File: src/rtl/clk_div_sched.sv
`default_nettype none
// ============================================================================
// Module   : clk_div_sched
// Brief    : Round-robin arbiter and glitch-free reconfiguration sequencer for
//            a programmable clock divider shared by two requesters.
//            Optional statistics counters: define CLK_DIV_SCHED_STATS_EN.
// Revision : 1.0 - initial release
// ============================================================================
module clk_div_sched #(
    parameter int RATIO_W    = 4,
    parameter int DEF_RATIO  = 5,
    parameter int SETTLE_CYC = 4,
    parameter int WRAP_TMO   = 64
) (
    input  logic               clk,
    input  logic               rst,
    input  logic               req0_valid,
    input  logic [RATIO_W-1:0] req0_ratio,
    output logic               req0_ready,
    input  logic               req1_valid,
    input  logic [RATIO_W-1:0] req1_ratio,
    output logic               req1_ready,
    input  logic               div_wrap,
    output logic               div_en,
    output logic [RATIO_W-1:0] div_ratio,
    output logic               div_load,
    output logic               busy,
    output logic               err,
`ifdef CLK_DIV_SCHED_STATS_EN
    output logic [15:0]        reconfig_cnt,
    output logic [7:0]         reject_cnt,
`endif
    output logic               tmo
);

    localparam int c_CNT_MAX = (WRAP_TMO > SETTLE_CYC) ? WRAP_TMO : SETTLE_CYC;
    localparam int c_CNT_W   = $clog2(c_CNT_MAX + 1);

    localparam logic [c_CNT_W-1:0] c_CNT_ONE     = c_CNT_W'(1);
    localparam logic [c_CNT_W-1:0] c_TMO_LAST    = c_CNT_W'(WRAP_TMO - 1);
    localparam logic [c_CNT_W-1:0] c_SETTLE_LAST = c_CNT_W'(SETTLE_CYC - 1);
    localparam logic [RATIO_W-1:0] c_DEF_RATIO   = RATIO_W'(DEF_RATIO);
    localparam logic [RATIO_W-1:0] c_MIN_RATIO   = RATIO_W'(2);

    typedef enum logic [2:0] {
        S_INIT      = 3'd0,
        S_IDLE      = 3'd1,
        S_ARB       = 3'd2,
        S_WAIT_WRAP = 3'd3,
        S_GATE      = 3'd4,
        S_SETTLE    = 3'd5,
        S_ENABLE    = 3'd6
    } state_t;

    state_t               r_state;
    logic [c_CNT_W-1:0]   r_cnt;
    logic                 r_prio;      // 1: req1 wins a tie
    logic [RATIO_W-1:0]   r_cap;
    logic                 r_ready0;
    logic                 r_ready1;
    logic                 r_err;
    logic                 r_div_en;
    logic [RATIO_W-1:0]   r_div_ratio;
    logic                 r_div_load;
    logic                 r_busy;
    logic                 r_tmo;

    logic                 w_any;
    logic                 w_win1;
    logic [RATIO_W-1:0]   w_win_ratio;
    logic                 w_win_bad;
    logic                 w_grant;
    logic                 w_to_gate;

    assign w_any       = req0_valid | req1_valid;
    assign w_win1      = req1_valid & (~req0_valid | r_prio);
    assign w_win_ratio = w_win1 ? req1_ratio : req0_ratio;
    assign w_win_bad   = (w_win_ratio < c_MIN_RATIO);
    assign w_grant     = (r_state == S_IDLE) && w_any;
    assign w_to_gate   = (r_state == S_WAIT_WRAP) && (div_wrap || (r_cnt == c_TMO_LAST));

    // The grant is decided on the IDLE->ARB edge so ready and err are visible
    // during the ARB cycle itself; every other action lands on the edge that
    // leaves its state.
    always_ff @(posedge clk) begin
        if (rst) begin
            r_state     <= S_INIT;
            r_cnt       <= '0;
            r_prio      <= 1'b0;
            r_cap       <= c_DEF_RATIO;
            r_ready0    <= 1'b0;
            r_ready1    <= 1'b0;
            r_err       <= 1'b0;
            r_div_en    <= 1'b0;
            r_div_ratio <= c_DEF_RATIO;
            r_div_load  <= 1'b0;
            r_busy      <= 1'b1;
            r_tmo       <= 1'b0;
        end else begin
            r_ready0   <= 1'b0;
            r_ready1   <= 1'b0;
            r_err      <= 1'b0;
            r_div_load <= 1'b0;
            case (r_state)
                S_INIT: begin
                    r_div_load  <= 1'b1;
                    r_div_ratio <= c_DEF_RATIO;
                    r_div_en    <= 1'b0;
                    r_cnt       <= '0;
                    r_state     <= S_SETTLE;
                end
                S_IDLE: begin
                    if (w_any) begin
                        r_ready0 <= ~w_win1;
                        r_ready1 <= w_win1;
                        r_cap    <= w_win_ratio;
                        r_err    <= w_win_bad;
                        r_prio   <= ~w_win1;
                        r_busy   <= 1'b1;
                        r_state  <= S_ARB;
                    end
                end
                S_ARB: begin
                    if (r_err || (r_cap == r_div_ratio)) begin
                        r_busy  <= 1'b0;
                        r_state <= S_IDLE;
                    end else begin
                        r_cnt   <= '0;
                        r_state <= S_WAIT_WRAP;
                    end
                end
                S_WAIT_WRAP: begin
                    if (w_to_gate) begin
                        r_tmo   <= r_tmo | ~div_wrap;
                        r_state <= S_GATE;
                    end else begin
                        r_cnt <= r_cnt + c_CNT_ONE;
                    end
                end
                S_GATE: begin
                    r_div_en    <= 1'b0;
                    r_div_ratio <= r_cap;
                    r_div_load  <= 1'b1;
                    r_cnt       <= '0;
                    r_state     <= S_SETTLE;
                end
                S_SETTLE: begin
                    if (r_cnt == c_SETTLE_LAST) begin
                        r_state <= S_ENABLE;
                    end else begin
                        r_cnt <= r_cnt + c_CNT_ONE;
                    end
                end
                S_ENABLE: begin
                    r_div_en <= 1'b1;
                    r_busy   <= 1'b0;
                    r_state  <= S_IDLE;
                end
                default: begin
                    r_state <= S_INIT;
                end
            endcase
        end
    end

`ifdef CLK_DIV_SCHED_STATS_EN
    logic [15:0] r_reconfig_cnt;
    logic [7:0]  r_reject_cnt;

    always_ff @(posedge clk) begin
        if (rst) begin
            r_reconfig_cnt <= '0;
            r_reject_cnt   <= '0;
        end else begin
            if (w_to_gate && (r_reconfig_cnt != 16'hFFFF)) begin
                r_reconfig_cnt <= r_reconfig_cnt + 16'd1;
            end
            if (w_grant && w_win_bad && (r_reject_cnt != 8'hFF)) begin
                r_reject_cnt <= r_reject_cnt + 8'd1;
            end
        end
    end

    assign reconfig_cnt = r_reconfig_cnt;
    assign reject_cnt   = r_reject_cnt;
`endif

    assign req0_ready = r_ready0;
    assign req1_ready = r_ready1;
    assign div_en     = r_div_en;
    assign div_ratio  = r_div_ratio;
    assign div_load   = r_div_load;
    assign busy       = r_busy;
    assign err        = r_err;
    assign tmo        = r_tmo;

endmodule
`default_nettype wire

File: config.mk
export PLATFORM = ihp-sg13g2
export DESIGN_NAME = clk_div_sched
export DESIGN_NICKNAME = d
export VERILOG_FILES = /design/src/rtl/clk_div_sched.sv
export SDC_FILE = /design/constraint.sdc
export NUM_CORES = 1
export LEC_CHECK = 0
export BUFFER_PORTS_ARGS = -buffer_cell sg13g2_buf_2
export CAP_MARGIN = 20
export CORE_MARGIN = 24
export CORE_UTILIZATION = 37
export DETAILED_ROUTE_END_ITERATION = 16
export PLACE_DENSITY = 0.54
export SLEW_MARGIN = 20
export SYNTH_ARGS = -nofsm -noshare
export SYNTH_HDL_FRONTEND = slang
export SYNTH_SLANG_ARGS = --single-unit
File: constraint.sdc
create_clock -name clk -period 1.9 [get_ports clk]
set_clock_uncertainty 0.1 [all_clocks]
set_input_delay 0.38 -clock clk [delete_from_list [all_inputs] [get_ports clk]]
set_output_delay 0.38 -clock clk [all_outputs]
set_load 0.05 [all_outputs]
=== Yosys cells after proc, flatten, opt, wreduce, memory -nomap -nowiden ===
Cells that the tools add are included.

* Add/sub/neg operators: 1
* Order comparisons: 1
* Equality and inequality tests: 16
* Mux-type cells: 16
* Bitwise operators: 9
* Reductions and logical operators: 15

{| class="wikitable"
|+ Operators with widths
! cell !! count
|-
| $pmux 7 s4 || 1
|-
| $mux 7 || 3
|-
| $pmux 3 s6 || 1
|-
| $ne 2x2->1 const B || 7
|-
| $eq 3x3->1 const B || 3
|-
| $mux 3 || 3
|-
| $pmux 4 s2 || 1
|-
| $add 7x1->7 const B || 1
|-
| $eq 7x2->1 const B || 1
|-
| $eq 7x6->1 const B || 1
|-
| $eq 3x2->1 const B || 2
|-
| $reduce_and 3->1 || 2
|-
| $not 1->1 || 5
|-
| $eq 4x4->1 || 1
|-
| $lt 4x2->1 const B || 1
|-
| $mux 4 || 1
|-
| $reduce_and 2->1 || 2
|-
| $reduce_and 4->1 || 1
|-
| $reduce_bool 2->1 || 2
|-
| $reduce_bool 4->1 || 1
|-
| $eq 3x1->1 const B || 1
|-
| $logic_not 3->1 || 1
|-
| $mux 1 || 3
|-
| $or 1x1->1 || 3
|-
| other kinds (9) || 10
|}

* Bits in registers: 26
* Input port bits: 13
* Output and inout bits: 11
* Word-level logic and storage cells: 70

=== Depth between registers and ports, before layout ===
Gate-level depths: netlist of the first run.

* Word-level depth: 5
* Mapped depth: 6
* Mapped depth without buffers: 5

=== Worst setup path after synthesis of the first run ===
No wires, ideal clock.

* Path type: in2reg
* Start point: in req0_valid
* End point: reg r_cap[0]
* Library setup time: 0.119 ns
* Arrival time: 1.025 ns
* Required time: 1.681 ns
* Path slack: 0.656 ns
* Stages on the path: 6
* Buffers on the path: 1
* Cells stage by stage: inv_1 > o21ai_1 > buf_1 > mux2_1 > mux2_1 > or2_1

* Cells in the longest elaborated chain, start to end: 4
* Elaborated cells on any way between the ends: 6
* Classes of those cells: mux: 1; bitwise: 4; reduce/logical: 1

{| class="wikitable"
|+ RTL lines
! item !! line !! RTL
|-
| from (decl) || 17 || <nowiki>input logic req0_valid,</nowiki>
|-
| $not 1->1 || 76 || <nowiki>assign w_win1 = req1_valid & (~req0_valid | r_prio);</nowiki>
|-
| $or 1x1->1 || 76 ||
|-
| $and 1x1->1 || 76 ||
|-
| $mux 4 || 77 || <nowiki>assign w_win_ratio = w_win1 ? req1_ratio : req0_ratio;</nowiki>
|-
| to (signal assigned) || 90 || <nowiki>r_cap <= c_DEF_RATIO;</nowiki>
|-
| to (signal assigned) || 116 || <nowiki>r_cap <= w_win_ratio;</nowiki>
|-
| to (decl) || 58 || <nowiki>logic [RATIO_W-1:0] r_cap;</nowiki>
|}

Parallel ways exist; a longest one is shown, timed or not.
A chain may end at the register's enable or synchronous reset.

=== Worst setup path in the final report of the first run ===
* Start point: reg r_cnt[0]
* End point: reg r_cnt[1]

* Cells in the longest elaborated chain, start to end: 5
* Elaborated cells on any way between the ends: 11
* Classes of those cells: add/sub: 1; eq/ne: 4; mux: 3; reduce/logical: 3

{| class="wikitable"
|+ RTL lines
! item !! line !! RTL
|-
| from (decl) || 56 || <nowiki>logic [c_CNT_W-1:0] r_cnt;</nowiki>
|-
| from (signal assigned) || 137 || <nowiki>r_cnt <= r_cnt + c_CNT_ONE;</nowiki>
|-
| from (signal assigned) || 151 || <nowiki>r_cnt <= r_cnt + c_CNT_ONE;</nowiki>
|-
| branches (longest 5 deep; another with $add 7x1->7) || n/a ||
|}

Parallel ways; which one is timed is not known. The select of a mux whose other input is x is not followed.

==> results of run 1 <==
-- logic make-up after synthesis --
family,Yosys count,share of synthesized area
multiplexers,6,0.04084
flip-flops,26,0.4779
other,1,0.002723
AO/OA/AOI/OAI,37,0.1416
buffers and inverters,22,0.05922
AND/OR/NAND/NOR,73,0.2560
XOR/XNOR,4,0.02178
-- metrics by stage --
step / hold WS (ps) / util
finish: 186.6 / 0.4648
floorplan: 192.1 / -
detailed placement: 181.9 / 0.4524
global route: 222.0 / 0.4648
CTS: 195.2 / 0.4648
global placement: 178.8 / 0.4524
-- metal layers --
layer	wire, µm	share of wire	GRT usage
Metal4	69	0.014	0
Metal5	19	0.0038	0
Metal2	2600	0.52	0.09922
Metal3	2288	0.46	0.06763
-- synth_stat cells (6+ instances only) --
library cell,n
a21oi_1,13
dfrbpq_1,26
nand2b_1,9
mux2_1,6
nor3_1,13
or2_1,7
nor2_1,15
o21ai_1,15
inv_1,13
-- layout by cell type, fill, tap and decap left out, types with 3 or more instances in the layout --
cell type and n:
buf_4 5, mux2_1 6, nand3_1 3, nand3b_1 5, xor2_1 4, inv_1 15, or3_1 3, or2_1 7
buf_1 9, nand2_1 5, nand2b_1 9, a221oi_1 5, tiehi 26, buf_2 23, a21oi_1 13, dfrbpq_1 26
nor2_1 15, nor4_1 4, nor3_1 13, o21ai_1 15
-- state kept, by name, indices dropped and copies added (netlist names) --
| signal | count |
|---|---|
| r_cnt | 7 |
| div_ratio | 4 |
| r_cap | 4 |
| r_state | 3 |
| busy | 1 |
| div_en | 1 |
| div_load | 1 |
| err | 1 |
| r_prio | 1 |
| req0_ready | 1 |
| req1_ready | 1 |
| tmo | 1 |
-- critical path: cells and delay by family (launching register included) --
kind            cells  cell delay [ps]
compound gates      3              500
simple gates        2              420
flops               1              260
-- cell type report --
class / instances / area (µm²) / area share
inverter: 13 / 70.76 / 0.02270
multi-input combinational: 120 / 1227 / 0.3935
tie: 26 / 188.7 / 0.06054
clock inverter: 2 / 10.89 / 0.003492
sequential: 26 / 1274 / 0.4086
timing repair buffer: 32 / 274.0 / 0.08789
clock buffer: 5 / 72.58 / 0.02328
-- power groups by stage --
stage | Combinational, µW | Sequential [µW] | Clock (µW)
finish | 140 | 771 | 218
detailed placement | 139 | 781 | 0
global route | 156 | 772 | 251
floorplan | 96.1 | 786 | 0
CTS | 140 | 770 | 230
global placement | 138 | 781 | 0
-- final timing paths --
kind	from	endpoint	depth (start not counted)
min reg2reg	tmo$_SDFFE_PP0P_	tmo$_SDFFE_PP0P_	2
max	r_cnt[0]$_SDFFE_PP0P_	r_cnt[1]$_SDFFE_PP0P_	5
max reg2reg	r_cnt[0]$_SDFFE_PP0P_	r_cnt[1]$_SDFFE_PP0P_	5
min	tmo$_SDFFE_PP0P_	tmo$_SDFFE_PP0P_	2
==> flow_summary.yaml, run 1 <==
worst_hold_path:
  hold_class: "flop to flop"
critical_path:
  required_ps: 1890
  path_class: "flop to flop"
  r2r_setup_slack_ps: 510
  cp-end-kind: "flop"
  cp.arrival_ps: 1380
  critPathLaunchType: "flop"
  cp_cell_sequence: "nand4_1, or2_1, a22oi_1, o21ai_1, a21o_1"
  max_stage_delay_ps: 260
  critPathSlowestCell: "dfrbpq_1"
  crit_fanout: 8
power_and_ir_drop:
  power_frac_clock: 0.193
  seq_power_share: 0.683
  totalPowerFinal_uw: 1128
  p_sw_frac: 0.1926
  p_per_area_nw_per_um2: 362.0
  switching_power_uw: 217.3
  p_leak_uw: 0.2335
  vdd_ir_drop_max_uv: 1746
  combPwrFrac: 0.124
  p_int_uw: 910.8
drt:
  wire_per_inst_um: 22.22
  dr.pass1.iters: 4
  drt-initial-drc-count: 61
  drt-total-wl_um: 4978
  drc: 0
  vias_per_cell: 5.683
  routed-via-count: 1273
  ant_nets: 0
place:
  place_area_um2: 3034
  place_ws_ps: 449.4
  dp_hpwl_um: 3998
  placed_cells: 217
  gp_congestion: 0.4887
  port_buffers: 23
clocking:
  clockBufferDepth: 2
  post-cts-setup-buffer-count: 0
  cts_buffers: 5
  clk_pin_slew_ps: 50
  clkLatencyLatePin_ps: 200
  cts_resized: 0
  root_buffer: "buf_4"
  holdBufCountCts: 0
  htree_levels: 2
  cts_tree: "done"
  cts_sinks: 26
finish:
  finalNonFillerCells: 224
  num_antenna_cells: 0
  layout-drive-gt1-share: 0.1384
  design_area_um2: 3117
  nNetsFinal: 237
  fillCellCount: 420
  area_delta_synth_final_pct: 16.95
global_routing:
  grt_pass1_vias: 1346
  grt_max_degree: 9
  antenna_found_initial: 0
  grt_pass1_wl_um: 8136
  grt.overflow.total: 0
  grtUsageTotal: 0.04084
sta:
  maxSlewHeadroom: 0.8338
  fin_crit_ps: 1393
  fin_crit_sh: 0.7332
  fmax_mhz: 717.9
  drv_slew: 0
  timing.final.ws_setup_ps: 507.0
  hold_violations: 0
  setup_tns_ps: 0
  drv_fanout: 0
  rsz0062_at_grt: "no"
  finalSetupViolCount: 0
  worstMarginPinSlew_ps: 416.8
die:
  taps: 0
  die_x_um: 132.9
  fp.dieArea_um2: 17660
  rows: 21
  start_util: 0.3975
  num_io_pins: 24
  core_um2: 6706
  dieHeight_um: 132.9
synth:
  syn_inst: 169
  ys_seq_elements: 26
  yosysSeqAreaShare: 0.4779
  ys_types: 29
  yosysWarnings: 1
  synth_ff_type: "dfrbpq_1"
  yosysTopAreaCellShare: 0.4779
  syn_area_per_cell_um2: 15.77
  syn_area_um2: 2665
  synth.area.top_cells: "dfrbpq_1 48%, o21ai_1 5.1%, a21oi_1 4.4%"
  post-synth-top-area-cell: "dfrbpq_1"
outcome:
  outcome: "completed"
flow_run:
  cap_violations: 0
Power figures use the tool's default switching activity.
==> inputs of run 2 (changes only) <==
--- a/config.mk
+++ b/config.mk
@@ -5,12 +5,13 @@
 export SDC_FILE = /design/constraint.sdc
 export NUM_CORES = 1
 export LEC_CHECK = 0
+export ABC_AREA = 1
 export BUFFER_PORTS_ARGS = -buffer_cell sg13g2_buf_2
 export CAP_MARGIN = 20
 export CORE_MARGIN = 24
 export CORE_UTILIZATION = 37
 export DETAILED_ROUTE_END_ITERATION = 16
-export PLACE_DENSITY = 0.54
+export PLACE_DENSITY = 0.57
 export SLEW_MARGIN = 20
 export SYNTH_ARGS = -nofsm -noshare
 export SYNTH_HDL_FRONTEND = slang
==> constraint.sdc (replaced) <==
create_clock -name clk -period 1.2 [get_ports clk]
set_clock_uncertainty 0.1 [all_clocks]
set_input_delay 0.24 -clock clk [delete_from_list [all_inputs] [get_ports clk]]
set_output_delay 0.24 -clock clk [all_outputs]
set_load 0.05 [all_outputs]
==> run 2 against run 1 <==
Register-to-register slack lost 500 ps. Fmax grew 17%. Routed wire length shrank 7.5%. Sequential cell count is the same. Critical path depth grew 2. Combinational power grew 150%. Largest power group unchanged. Die area shrank 4.0%.
==> flow_summary.yaml, run 2 <==
sta:
  fmax_mhz: 841.1
  hold_violations: 0
  timing.final.ws_setup_ps: 11.11
  maxSlewHeadroom: 0.9176
  worstMarginPinSlew_ps: 206.7
  hold_ws_ps: 121.1
  rsz0062_at_grt: "yes"
  fin_crit_sh: 0.9907
  drv_slew: 0
  drv_fanout: 0
  finalSetupViolCount: 0
  fin_crit_ps: 1189
finish:
  top_register: "r_cnt"
  nNetsFinal: 269
  final_common_cell: "buf_1"
  final_cell_mix: "30 x buf_1, 28 x nor2_1, 26 x tiehi"
  largest_reg_flops: 7
  layout-drive-gt1-share: 0.2296
  area_delta_synth_final_pct: 29.83
  fin_util: 0.4982
  design_area_um2: 3246
  num_antenna_cells: 0
clocking:
  cts_sinks: 26
  cts_buffers: 5
  cts_tree: "done"
  htree_levels: 2
  clockBufferDepth: 2
  holdBufCountCts: 0
  clkLatencyLatePin_ps: 200
  root_buffer: "buf_4"
  clk_pin_slew_ps: 50
outcome:
  outcome: "completed"
synth:
  post-synth-top-area-cell: "dfrbpq_1"
  synth_ff_type: "dfrbpq_1"
  syn_inst: 173
  ys_seq_elements: 26
  yosysTopAreaCellShare: 0.5095
  yosysSeqAreaShare: 0.5095
  yosysWarnings: 1
  yosys.cell_count.top_type: "nor2_1"
  synthTopCellsByCount: "34 x nor2_1, 26 x dfrbpq_1, 21 x nand2_1"
  ys_types: 23
  syn_area_um2: 2500
  synth.area.top_cells: "dfrbpq_1 51%, nor2_1 9.9%, nand2_1 6.1%"
  syn_area_per_cell_um2: 14.45
place:
  port_buffers: 23
  dp_hpwl_um: 3723
  gp_congestion: 0.4840
  place_area_um2: 3021
  place_ws_ps: -30.87
die:
  rows: 21
  start_util: 0.3837
  num_io_pins: 24
  taps: 0
  dieHeight_um: 130.2
  fp.dieArea_um2: 16950
  die_x_um: 130.2
  core_um2: 6516
power_and_ir_drop:
  vdd_ir_drop_max_uv: 2904
  p_per_area_nw_per_um2: 610.9
  p_leak_uw: 0.2116
global_routing:
  grtUsageTotal: 0.03792
  grt_pass1_vias: 1301
  grt_max_degree: 9
  grt.overflow.total: 0
  grt_pass1_wl_um: 7358
  antenna_found_initial: 0
drt:
  wl_metal2_um: 2344
  vias_per_cell: 4.961
  drc: 0
  ant_nets: 0
  drt-total-wl_um: 4607
  dr.pass1.iters: 4
  wire_per_inst_um: 17.93
  drt-initial-drc-count: 56
  routed-via-count: 1275
  wl_metal4_um: 104
  wl_metal3_um: 2159
critical_path:
  cp-end-kind: "flop"
  r2r_setup_slack_ps: 10
  rr_worst_depth: 7
  cp-endpoint: "r_cnt[5]$_SDFFE_PP0P_"
  cp.arrival_ps: 1160
  required_ps: 1170
  critPathLaunch: "r_state[2]$_SDFFE_PP0P_"
  critPathLaunchType: "flop"
  r2r-end: "r_cnt[5]$_SDFFE_PP0P_"
  crit_fanout: 8
  timing.rr.start: "r_state[2]$_SDFFE_PP0P_"
  path_class: "flop to flop"
flow_run:
  cap_violations: 0
worst_hold_path:
  hold_class: "primary input to flop"
==> run 2: cell count changes after synthesis, moves of 5 or more <==
cell / before / now
nor3_1: 13 / 6
or2_1: 7 / 0
inv_1: 13 / 18
mux2_1: 6 / 0
nand3_1: 3 / 10
nor2_1: 15 / 34
nand2_1: 5 / 21
a221oi_1: 5 / 0
==> run 2: worst min-delay path by stage <==
stage | cells past startpoint | startpoint | slack, ps | to
after floorplan | 2 | r_prio$_SDFFE_PP0P_ | 180 | r_prio$_SDFFE_PP0P_
after global placement | 2 | div_en$_SDFFE_PP0P_ | 180 | div_en$_SDFFE_PP0P_
after detailed placement | 2 | div_en$_SDFFE_PP0P_ | 180 | div_en$_SDFFE_PP0P_
after CTS | 2 | rst | 110 | div_ratio[1]$_SDFFE_PP0P_
after global routing | 2 | rst | 120 | div_ratio[3]$_SDFFE_PP0P_
final | 2 | rst | 120 | div_ratio[1]$_SDFFE_PP0P_
==> run 2: layer usage <==
| metal | vias up | part of all wire | GRT usage |
|---|---|---|---|
| Metal1 | 723 | - | - |
| Metal2 | 527 | 0.51 | 0.08851 |
| Metal3 | 25 | 0.47 | 0.06556 |
| Metal4 | 0 | 0.023 | 0 |
| Metal5 | - | 0 | 0 |
==> run 2: kinds of logic (layout without fill, tap and decap cells) <==
| group | count (synthesis) | after routing | synth area share |
|---|---|---|---|
| XOR/XNOR | 4 | 4 | 0.02322 |
| buffers and inverters | 22 | 81 | 0.05080 |
| flip-flops | 26 | 26 | 0.5095 |
| AO/OA/AOI/OAI | 31 | 31 | 0.1182 |
| AND/OR/NAND/NOR | 89 | 89 | 0.2954 |
| other | 1 | 26 | 0.002903 |
==> run 2: through the flow <==
| step | setup TNS, ps | power (µW) | cells |
|---|---|---|---|
| final | 0 | 1983 | 257 |
| after global routing | -712.5 | 2086 | 257 |
| after CTS | 0 | 1973 | 249 |
| after detailed placement | -147.3 | 1604 | 238 |
| after global placement | -45.16 | 1599 | 238 |
| after floorplan | 0 | 1500 | 198 |
==> run 2: report_power, final <==
group | switching, µW | internal (µW)
clock | 191 | 169
sequential | 30.0 | 1250
combinational | 216 | 130
==> run 2: what timing repair did <==
action                     4_1_cts  5_1_grt
resized for setup                2       15
setup buffers                    3        8
setup endpoints to repair        7       14
pin swaps                        3        6
==> run 2: final cells by class <==
| class | instances | area (µm²) |
|---|---|---|
| Multi-Input combinational cell | 124 | 1138 |
| Clock buffer | 6 | 79.83 |
| Inverter | 20 | 112.5 |
| Tie cell | 26 | 188.7 |
| Timing Repair Buffer | 53 | 428.2 |
| Clock inverter | 2 | 10.89 |
| Sequential cell | 26 | 1288 |
| Fill cell | 418 | 3270 |
==> run 2: worst max-delay path: stages, from the launching register on <==
cell and delay (ps):
dfrbpq_1 220, buf_1 120, nor3_2 60, nor3_1 180, a21oi_2 140, nand2_2 110
nand2_1 70, a21oi_1 70
==> inputs of run 3 (changes only) <==
--- a/config.mk
+++ b/config.mk
@@ -11,7 +11,7 @@
 export CORE_MARGIN = 24
 export CORE_UTILIZATION = 37
 export DETAILED_ROUTE_END_ITERATION = 16
-export PLACE_DENSITY = 0.57
+export PLACE_DENSITY_LB_ADDON = 0.25
 export SLEW_MARGIN = 20
 export SYNTH_ARGS = -nofsm -noshare
 export SYNTH_HDL_FRONTEND = slang
==> run 3 against run 2 <==
The flow now finishes with violations (negative setup slack). Non-clock buffer count grew 9. Critical endpoint is now r_cnt[3]$_SDFFE_PP0P_. Critical path type unchanged. Global-route usage is essentially flat. Clock power hardly changed.
==> flow_summary.yaml, run 3 (synthesis results as in run 2) <==
outcome:
  outcome: "finished, violations left"
  failed_checks: "negative setup slack"
place:
  dp_hpwl_um: 3599
  gp_congestion: 0.4740
  placed_cells: 238
  port_buffers: 23
  place_ws_ps: -28.00
clocking:
  cts_buffers: 5
  holdBufCountCts: 0
  htree_levels: 2
  cts_sinks: 26
  root_buffer: "buf_4"
  clkLatencyLatePin_ps: 200
  cts_tree: "done"
  clockBufferDepth: 2
  clk_pin_slew_ps: 50
drt:
  drt-initial-drc-count: 65
  drt-total-wl_um: 4930
  drc: 0
  routed-via-count: 1338
  dr.pass1.iters: 4
  wire_per_inst_um: 18.53
  vias_per_cell: 5.030
  ant_nets: 0
sta:
  fin_crit_sh: 1.023
  fin_crit_ps: 1228
  drv_slew: 0
  finalSetupViolCount: 1
  setup_tns_ps: -28.00
  rsz0062_at_grt: "yes"
  hold_violations: 0
  fmax_mhz: 814.3
  worstMarginPinSlew_ps: 230.9
  drv_fanout: 0
  maxSlewHeadroom: 0.9079
  timing.final.ws_setup_ps: -28.00
global_routing:
  grt_pass1_wl_um: 7502
  antenna_found_initial: 0
  grt_max_degree: 9
  grt.overflow.total: 0
  grtUsageTotal: 0.03815
  grt_pass1_vias: 1310
die:
  rows: 21
  num_io_pins: 24
  die_x_um: 130.2
  taps: 0
  fp.dieArea_um2: 16950
  core_um2: 6516
  start_util: 0.3837
  dieHeight_um: 130.2
finish:
  final_common_cell: "buf_1"
  area_delta_synth_final_pct: 35.05
  nNetsFinal: 278
  final_cell_mix: "36 x buf_1, 29 x nor2_1, 27 x buf_2"
  top_register: "r_cnt"
  num_antenna_cells: 0
  largest_reg_flops: 7
  finalNonFillerCells: 266
  layout-drive-gt1-share: 0.2782
flow_run:
  cap_violations: 0
worst_hold_path:
  hold_class: "primary input to flop"
  whs_path_depth: 2
critical_path:
  cp-end-kind: "flop"
  critPathLaunch: "r_cnt[1]$_SDFFE_PP0P_"
  crit_family: "simple AND/OR/NAND/NOR gates"
  rr_worst_depth: 10
  crit_fanout: 3
  cp_common_cell: "buf_1"
  required_ps: 1170
  cp_num_buf_inv: 4
  path_class: "flop to flop"
  critPathLaunchType: "flop"
  r2r-end: "r_cnt[3]$_SDFFE_PP0P_"
  timing.rr.start: "r_cnt[1]$_SDFFE_PP0P_"
  cp-endpoint: "r_cnt[3]$_SDFFE_PP0P_"
  critPathSlowestCell: "dfrbpq_2"
  r2r_setup_slack_ps: -30
  max_stage_delay_ps: 190
  cp_cell_sequence: "nand2_2, buf_1, buf_1, buf_1, buf_1, nor2_1, nor2_1, nor3_1, nand3_1, a21oi_2"
  cp_num_cells: 10
  cp.arrival_ps: 1200
power_and_ir_drop:
  p_per_area_nw_per_um2: 595.4
  vdd_ir_drop_max_uv: 4008
  p_leak_uw: 0.2095
==> run 3: how the worst min path moves through the flow <==
| stage | start | endpoint |
|---|---|---|
| global placement | div_en$_SDFFE_PP0P_ | div_en$_SDFFE_PP0P_ |
| detailed placement | div_en$_SDFFE_PP0P_ | div_en$_SDFFE_PP0P_ |
| finish | rst | div_ratio[3]$_SDFFE_PP0P_ |
| floorplan | r_prio$_SDFFE_PP0P_ | r_prio$_SDFFE_PP0P_ |
| global route | rst | div_ratio[3]$_SDFFE_PP0P_ |
| CTS | rst | div_ratio[3]$_SDFFE_PP0P_ |
==> run 3: area by class of cell <==
class,count,area (µm²)
tie cells,26,188.7
flip-flops and latches,26,1290
inverters,20,112.5
multi-input cells,124,1196
clock buffers,6,79.83
fillers,382,3139
repair buffers,62,499.0
clock inverters,2,10.89
==> run 3: metrics by stage <==
stage               area [µm²]  power (µW)  utilization  hold slack (ps)
finish                    3377        2011       0.5182            118.6
global route              3377        2104       0.5182            108.7
CTS                       3206        1966       0.4921            112.5
detailed placement        3023        1603       0.4639            182.6
global placement          3023        1602       0.4639            182.1
floorplan                 2689        1500            -            181.4
==> run 3: per-layer routing <==
| metal | vias to the layer above | wire (µm) | GRT usage |
|---|---|---|---|
| Metal3 | 34 | 2148 | 0.06269 |
| Metal2 | 563 | 2594 | 0.09331 |
| Metal5 | - | 0 | 0 |
| Metal1 | 741 | - | - |
| Metal4 | 0 | 187 | 0 |
==> run 3: where the power goes <==
group	internal (µW)	switching (µW)
Combinational	139	232
Clock	169	191
Sequential	1250	32.2
Total	1560	455
==> run 3: timing repair <==
action	CTS	global route
setup endpoints to repair	7	16
endpoints found under the hold margin	0	0
gates resized for setup	2	29
pin swaps	4	13
gates cloned	0	0
setup buffers	12	9
